`src/rtl/pwm_pkg.sv`:
```
// Shared PWM types and constants used by the pulse-path blocks.
package pwm_pkg;

  typedef logic [7:0] pwm_width_t;

  localparam pwm_width_t PWM_NEUTRAL = 8'd127;
  localparam int unsigned PWM_UPDATE_DIV_20MS = 240000;

endpackage

```
`src/rtl/pwm_ramp_limiter_if.sv`:
```
// Command/width bundle between the bus peripheral and the ramp limiter.
interface pwm_ramp_limiter_if;
  import pwm_pkg::*;

  pwm_width_t target;
  logic       target_valid;
  pwm_width_t width;
  logic       update_tick;
  logic       at_target;
  logic       timed_out;

  modport master (
    output target,
    output target_valid,
    input  width,
    input  update_tick,
    input  at_target,
    input  timed_out
  );

  modport slave (
    input  target,
    input  target_valid,
    output width,
    output update_tick,
    output at_target,
    output timed_out
  );

endinterface

```
`src/rtl/pwm_tick_prescaler.sv`:
```
// Free-running divider: counts 0..DIV-1 and flags the last count, so the edge
// that wraps the counter is the tick edge.
module pwm_tick_prescaler
  import pwm_pkg::*;
#(
  parameter int unsigned DIV = PWM_UPDATE_DIV_20MS
) (
  input  logic clk_12MHz,
  input  logic reset,
  output logic tick
);

  localparam int unsigned CntW = (DIV > 1) ? $clog2(DIV) : 1;
  localparam logic [CntW-1:0] LastCnt = CntW'(DIV - 1);

  logic [CntW-1:0] cnt_q, cnt_d;

  always_comb begin
    cnt_d = (cnt_q == LastCnt) ? '0 : cnt_q + CntW'(1);
  end

  always_ff @(posedge clk_12MHz or posedge reset) begin
    if (reset) begin
      cnt_q <= '0;
    end else begin
      cnt_q <= cnt_d;
    end
  end

  assign tick = (cnt_q == LastCnt);

endmodule

```
`src/rtl/pwm_ramp_limiter.sv`:
```
// Slew-rate limiter with optional command watchdog in front of the PWM generator.
// Define PWM_RAMP_WATCHDOG_EN to compile in the watchdog and neutral failsafe.
module pwm_ramp_limiter
  import pwm_pkg::*;
#(
  parameter int unsigned STEP            = 4,
  parameter int unsigned UPDATE_DIV      = PWM_UPDATE_DIV_20MS,
  parameter int unsigned TIMEOUT_UPDATES = 25,
  parameter pwm_width_t  NEUTRAL         = PWM_NEUTRAL
) (
  input  logic              clk_12MHz,
  input  logic              reset,
  pwm_ramp_limiter_if.slave bus
);

  if (STEP == 0 || STEP > 255 || TIMEOUT_UPDATES == 0 || TIMEOUT_UPDATES > 65535)
  begin : g_param_check
    $error("pwm_ramp_limiter: STEP or TIMEOUT_UPDATES out of range");
  end

  localparam logic [8:0] Step9 = 9'(STEP);

  logic       tick;
  pwm_width_t width_q, width_d;
  pwm_width_t target_q, target_d;
  logic       update_tick_q;
  logic       timed_out_q;
  logic [8:0] up_sum, down_floor;

  pwm_tick_prescaler #(
    .DIV(UPDATE_DIV)
  ) u_prescaler (
    .clk_12MHz(clk_12MHz),
    .reset    (reset),
    .tick     (tick)
  );

  // 9-bit compares keep the step from wrapping or overshooting the target.
  always_comb begin
    up_sum     = {1'b0, width_q} + Step9;
    down_floor = {1'b0, target_q} + Step9;
    width_d    = width_q;
    if (tick) begin
      if (width_q < target_q) begin
        width_d = (up_sum >= {1'b0, target_q}) ? target_q : up_sum[7:0];
      end else if (width_q > target_q) begin
        width_d = ({1'b0, width_q} <= down_floor) ? target_q : width_q - Step9[7:0];
      end
    end
  end

`ifdef PWM_RAMP_WATCHDOG_EN
  localparam logic [15:0] Timeout = 16'(TIMEOUT_UPDATES);

  logic [15:0] wd_q, wd_d;
  logic        timed_out_d;

  // A command on the expiring tick wins over the failsafe.
  always_comb begin
    wd_d        = wd_q;
    target_d    = target_q;
    timed_out_d = timed_out_q;
    if (bus.target_valid) begin
      target_d    = bus.target;
      wd_d        = '0;
      timed_out_d = 1'b0;
    end else if (tick && (wd_q < Timeout)) begin
      wd_d = wd_q + 16'd1;
      if (wd_d == Timeout) begin
        timed_out_d = 1'b1;
        target_d    = NEUTRAL;
      end
    end
  end

  always_ff @(posedge clk_12MHz or posedge reset) begin
    if (reset) begin
      wd_q        <= '0;
      timed_out_q <= 1'b0;
    end else begin
      wd_q        <= wd_d;
      timed_out_q <= timed_out_d;
    end
  end
`else
  always_comb begin
    target_d = bus.target_valid ? bus.target : target_q;
  end

  assign timed_out_q = 1'b0;
`endif

  always_ff @(posedge clk_12MHz or posedge reset) begin
    if (reset) begin
      width_q       <= NEUTRAL;
      target_q      <= NEUTRAL;
      update_tick_q <= 1'b0;
    end else begin
      width_q       <= width_d;
      target_q      <= target_d;
      update_tick_q <= tick;
    end
  end

  assign bus.width       = width_q;
  assign bus.update_tick = update_tick_q;
  assign bus.at_target   = (width_q == target_q);
  assign bus.timed_out   = timed_out_q;

endmodule

```
`src/flat_wrapper.sv`:
```
// flat-port wrapper written by rule: the top's interface ports become plain ports
module pwm_ramp_limiter_flat import pwm_pkg::*;
#(
  parameter int unsigned STEP            = 4,
  parameter int unsigned UPDATE_DIV      = PWM_UPDATE_DIV_20MS,
  parameter int unsigned TIMEOUT_UPDATES = 25,
  parameter pwm_width_t  NEUTRAL         = PWM_NEUTRAL
)
  (clk_12MHz, reset, bus_target, bus_target_valid, bus_width, bus_update_tick, bus_at_target, bus_timed_out);
  pwm_ramp_limiter_if bus_i ();
  input  logic clk_12MHz;
  input  logic reset;
  input wire logic [$bits(bus_i.target)-1:0] bus_target;
  input wire logic [$bits(bus_i.target_valid)-1:0] bus_target_valid;
  output wire logic [$bits(bus_i.width)-1:0] bus_width;
  output wire logic [$bits(bus_i.update_tick)-1:0] bus_update_tick;
  output wire logic [$bits(bus_i.at_target)-1:0] bus_at_target;
  output wire logic [$bits(bus_i.timed_out)-1:0] bus_timed_out;
  assign bus_i.target = bus_target;
  assign bus_i.target_valid = bus_target_valid;
  assign bus_width = bus_i.width;
  assign bus_update_tick = bus_i.update_tick;
  assign bus_at_target = bus_i.at_target;
  assign bus_timed_out = bus_i.timed_out;
  pwm_ramp_limiter #(.STEP(STEP), .UPDATE_DIV(UPDATE_DIV), .TIMEOUT_UPDATES(TIMEOUT_UPDATES), .NEUTRAL(NEUTRAL)) u_core (.clk_12MHz(clk_12MHz), .reset(reset), .bus(bus_i));
endmodule
```
`config.mk`:
```
export PLATFORM = asap7
export DESIGN_NAME = pwm_ramp_limiter_flat
export DESIGN_NICKNAME = d
export VERILOG_FILES = /design/src/rtl/pwm_pkg.sv /design/src/rtl/pwm_ramp_limiter_if.sv /design/src/rtl/pwm_tick_prescaler.sv /design/src/rtl/pwm_ramp_limiter.sv /design/src/flat_wrapper.sv
export SDC_FILE = /design/constraint.sdc
export NUM_CORES = 1
export LEC_CHECK = 0
export CAP_MARGIN = 20
export CORE_ASPECT_RATIO = 0.9
export CORE_MARGIN = 2
export CORE_UTILIZATION = 47
export CORNER = BC
export CTS_BUF_LIST = BUFx16f_ASAP7_75t_R
export DETAILED_ROUTE_END_ITERATION = 12
export DONT_BUFFER_PORTS = 1
export PLACE_DENSITY = 0.6
export REMOVE_ABC_BUFFERS = 1
export SYNTH_ARGS = -nofsm -noshare
export SYNTH_HDL_FRONTEND = slang
export SYNTH_SLANG_ARGS = --single-unit
```
`constraint.sdc`:
```
# times in ps, capacitances in fF
create_clock -name clk_12MHz -period 681 [get_ports clk_12MHz]
set_clock_uncertainty 5 [all_clocks]
set_input_delay 102.15 -clock clk_12MHz [delete_from_list [all_inputs] [get_ports clk_12MHz]]
set_output_delay 102.15 -clock clk_12MHz [all_outputs]
set_load 0.5 [all_outputs]
```
-- Word-level counts from Yosys, hierarchy flattened
Cells that the tools add are included.
- add/subtract/negate cells: 4
- multiply operators: 0
- divide/modulo/power cells: 0
- $lt $le $gt $ge: 4
- equality and inequality tests: 2
- shifts and indexed selects: 0
- multiplexer cells: 5
- bitwise operators: 0
- reduce and logical (&&, ||, !) cells: 2
- operators with widths (operator ; count):
    $mux W8 ; 4
    $add A18 B1 Y18 const B ; 1
    $add A8 B3 Y9 const B ; 2
    $eq A18 B18 Y1 const B ; 1
    $mux W18 ; 1
    $ge A9 B8 Y1 ; 1
    $le A8 B9 Y1 ; 1
    $eq A8 B8 Y1 ; 1
    $gt A8 B8 Y1 ; 1
    $lt A8 B8 Y1 ; 1
    $sub A8 B3 Y8 const B ; 1
    $reduce_and A2 Y1 ; 1
    $reduce_bool A2 Y1 ; 1
- flip-flop bits (word level): 35
- bits in latches: 0
- RAM bits: 0
- memory bits (read-only): 0
- output and inout port bits: 11
- memories kept: 0

-- Logic depth before layout (Yosys ltp)
- depth after elaboration: 5
- mapped depth: 11
- gate-level depth less buffers: 8

-- Cells and area by module
A second synthesis with hierarchy kept.
- cells, all modules: 328
- area total of the unflattened synthesis: 43.157 um^2
- by module, submodules not included (module ; times used ; cells each ; area each (um^2)):
    pwm_ramp_limiter ; 1 ; 252 ; 30.370
    pwm_tick_prescaler ; 1 ; 76 ; 12.787

-- Worst setup path after synthesis
No wires, ideal clock.
- path type: register to register
- start point: register u_core.u_prescaler.cnt_q[0]
- end point: register u_core.u_prescaler.cnt_q[16]
- arrival: 287.5 ps
- setup slack: 373.9 ps
- cell stages (with the launch flop): 9
- path buffers: 0
- path through: DFFASRHQNx1 OR4x1 OR4x2 OR5x1 OR3x2 OR3x1 OR2x6 XOR2x2 AND2x2
- cells in the longest elaborated chain, start to end: 2
- ends and longest elaborated chain (item ; line ; RTL):
    start: declaration ; pwm_tick_prescaler.sv:16 ; logic [CntW-1:0] cnt_q, cnt_d;
    start signal: assignment ; pwm_tick_prescaler.sv:26 ; cnt_q <= cnt_d;
    $add A18 B1 Y18 or $eq A18 B18 Y1 (tied branches) ; pwm_tick_prescaler.sv:19 ; cnt_d = (cnt_q == LastCnt) ? '0 : cnt_q + CntW'(1);
    $mux W18 (*) ; pwm_tick_prescaler.sv:19 ;
    net u_core.u_prescaler.cnt_d[16] ; pwm_tick_prescaler.sv:16 ;
Mark *: on every way through the listed nets, which the timed path passes. The rest lies on a longest branch.
A chain may end at the register's enable or synchronous reset.

-- Worst setup path in the final report
- start point: register u_core.width_q[2] (netlist: u_core.bus.width[2])
- end point: output port bus_at_target
- cells in the longest elaborated chain, start to end: 1
- ends and longest elaborated chain (item ; line ; RTL):
    start: declaration ; pwm_ramp_limiter.sv:24 ; pwm_width_t width_q, width_d;
    start signal: assignment ; pwm_ramp_limiter.sv:99 ; width_q <= width_d;
    $eq A8 B8 Y1 ; pwm_ramp_limiter.sv:107 ; assign bus.at_target = (width_q == target_q);
    end: declaration ; flat_wrapper.sv:17 ; output wire logic [$bits(bus_i.at_target)-1:0] bus_at_target;
Every way passes these cells.

==> metrics.cfg <==
[run_status]
status=finished, final reports clean

[setup_path]
path_cells=XNOR2x2 -> NAND2x1 -> NOR2x1 -> AND5x1
r2r_end=u_core.bus.width[4]
path_depth=4
cp.required_ps=574
r2r_cells=8
crit_arrival_ps=217
critPathSlowestCell=DFFASRHQNx1
path_delay_family=flip-flops
crit_buf_inv=0
crit_path_start=u_core.bus.width[2]
slowest_delay_ps=85
start_kind=register
r2r_start=u_core.bus.width[4]
critPathCaptureType=primary output
worstSetupPathType=reg2out
reg2reg_slack_ps=359
cp-endpoint=bus_at_target
path_max_fanout=17

[final_layout]
ff_latch_area_um2=13.3
final_cell_mix=DFFASRHQNx1, TIEHIx1, INVx1, NAND2x1, XNOR2x2
num-fill-cells=470
nets=338
multi_input_area_um2=24.4
area_growth_pct=9.52
layout-drive-gt1-share=0.305
num_antenna_cells=0
fin_cells=392

[cts]
clock_latency_ps=31
cts.sinks=35
clk_pin_slew_worst_paths_ps=8
cts_tree=done
cts_buffer_depth=2
cts_inserted_buffers=5
cts-root-buf=BUFx16f
htreeDepth=2
cts_resized=0
postCtsSetupRepairBufs=0
hold_buffers=0

[logic_synthesis]
ys_seq_area_frac=0.325
syn_inst=306
ys_types=38
yosysWarnings=1
syn_area_um2=40.9
synth_area_per_cell_um2=0.134
synth_seq_cells=35

[place]
port_buffers=0
dpl.hpwl_um=571
place_congestion=0.568
dp_cells=384

[timing]
finalCritPeriodShare=0.475
maxSlewHeadroom=0.662
finalHoldViolCount=0
fmax_ghz=3.09
worst_slew_pin_slew_ps=108
finalHoldWorstSlack_ps=36.1
min_period_ps=324
slew_viol_final=0
grt_setup_unrepaired=no
finalSetupTns_ps=0
setup_viol=0

[die]
start_util=0.484
die_w_um=13.8
rows=32
fp.dieH_um=12.8
die_area_um2=178
core-area_um2=84.4
ioPinCount=22

[power]
finalPower_mw=0.186
power.leakage_nw=25.1
power_density_mw_per_mm2=4160
irDropWorstVdd_mv=1.83

[drt]
post_drt_via_cell_ratio=7.01
wire_per_inst_um=1.91
wl_m4_um=47
drtAntennaViolNets=0
wl_m2_um=332
routed_wl_um=749
dr.pass1.iters=4
vias=2747
drc=0
drt-initial-drc-count=77
wl_m3_um=357

[grt]
grt-ovfl-total=0
grt_pass1_wl_mm=1.23
grt_max_degree=18
first_global_vias=2455
grtUsageTotal=0.0515

[worst_hold_path]
hold_depth=0
worstHoldPathType=reg2reg

[run]
drv_cap=0

-- flip-flops by register name, indices dropped and copies added (netlist names) --
name and count:
u_core.bus.width 8, u_core.target_q 8, u_core.u_prescaler.cnt_q 18, u_core.bus.update_tick 1
-- stage by stage --
step,area (um^2),utilization,worst slack (ps)
2_1_floorplan,40.8,-,374
3_3_place_gp,42.6,0.505,365
3_5_place_dp,43.0,0.509,359
4_1_cts,44.8,0.530,356
5_1_grt,44.8,0.530,344
6_report,44.8,0.530,357
-- synthesized netlist by cell type (all sizes together) --
master	n	area (um^2)
BUF	22	1.60
AO211	1	0.233
OR5	4	0.467
AND5	1	0.117
OR4	12	1.24
AOI22	5	0.729
NAND3	1	0.160
AO222	1	0.175
AO22	2	0.262
OA31	3	0.656
AND4	2	0.204
OA21	12	1.22
OA211	8	0.933
OR2	11	1.05
OAI21	10	1.17
AOI221	1	0.204
TIEHI	1	0.0437
TIELO	1	0.0437
AOI211	2	0.350
DFFASRHQN	35	13.3
AO221	4	0.583
XNOR2	19	3.05
NOR2	7	0.612
OA22	1	0.146
XOR2	11	1.76
NAND2	24	2.10
AND2	15	1.31
OR3	19	1.68
AO21	11	0.977
AOI21	4	0.467
AND3	11	0.962
INV	34	1.49
NOR3	6	0.962
MAJ	5	0.656
-- worst min-delay path by stage --
| stage | from | end | slack [ps] |
|---|---|---|---|
| floorplan | u_core.u_prescaler.cnt_q[0] | u_core.u_prescaler.cnt_q[0] | 35 |
| global placement | u_core.u_prescaler.cnt_q[0] | u_core.u_prescaler.cnt_q[0] | 37 |
| detailed placement | u_core.u_prescaler.cnt_q[0] | u_core.u_prescaler.cnt_q[0] | 38 |
| CTS | u_core.u_prescaler.cnt_q[0] | u_core.u_prescaler.cnt_q[0] | 36 |
| global route | u_core.u_prescaler.cnt_q[0] | u_core.u_prescaler.cnt_q[0] | 37 |
| finish | u_core.u_prescaler.cnt_q[0] | u_core.u_prescaler.cnt_q[0] | 36 |
-- power by group --
group / total [mW] / switching, mW / internal [mW]
Sequential: 0.0574 / 0.00569 / 0.0517
Combinational: 0.0261 / 0.0129 / 0.0132
Clock: 0.103 / 0.0346 / 0.0684
Total: 0.186 / 0.0531 / 0.133
-- cell families after synthesis --
logic type      share of synthesized area
compound gates                      0.198
buf+inv                            0.0756
fa+ha+maj                          0.0160
flops                               0.325
other cells                       0.00214
simple gates                        0.266
xor+xnor                            0.118
-- per-layer routing --
| metal | track usage | share of wire |
|---|---|---|
| M6 | 0 | 0 |
| M2 | 0.124 | 0.44 |
| M5 | 0.00754 | 0.016 |
| M3 | 0.100 | 0.48 |
| M4 | 0.0169 | 0.063 |
| M7 | 0 | 0 |
-- area by class of cell --
type                            instances  share of cell area
Clock buffer                            5              0.0358
Clock inverter                          3             0.00423
Inverter                               34              0.0332
Multi-Input combinational cell        213               0.546
Sequential cell                        35               0.296
Tap cell                               64              0.0417
Tie cell                               36              0.0352
Timing Repair Buffer                    2             0.00782
Note: power is estimated with default switching activity, not from simulation.
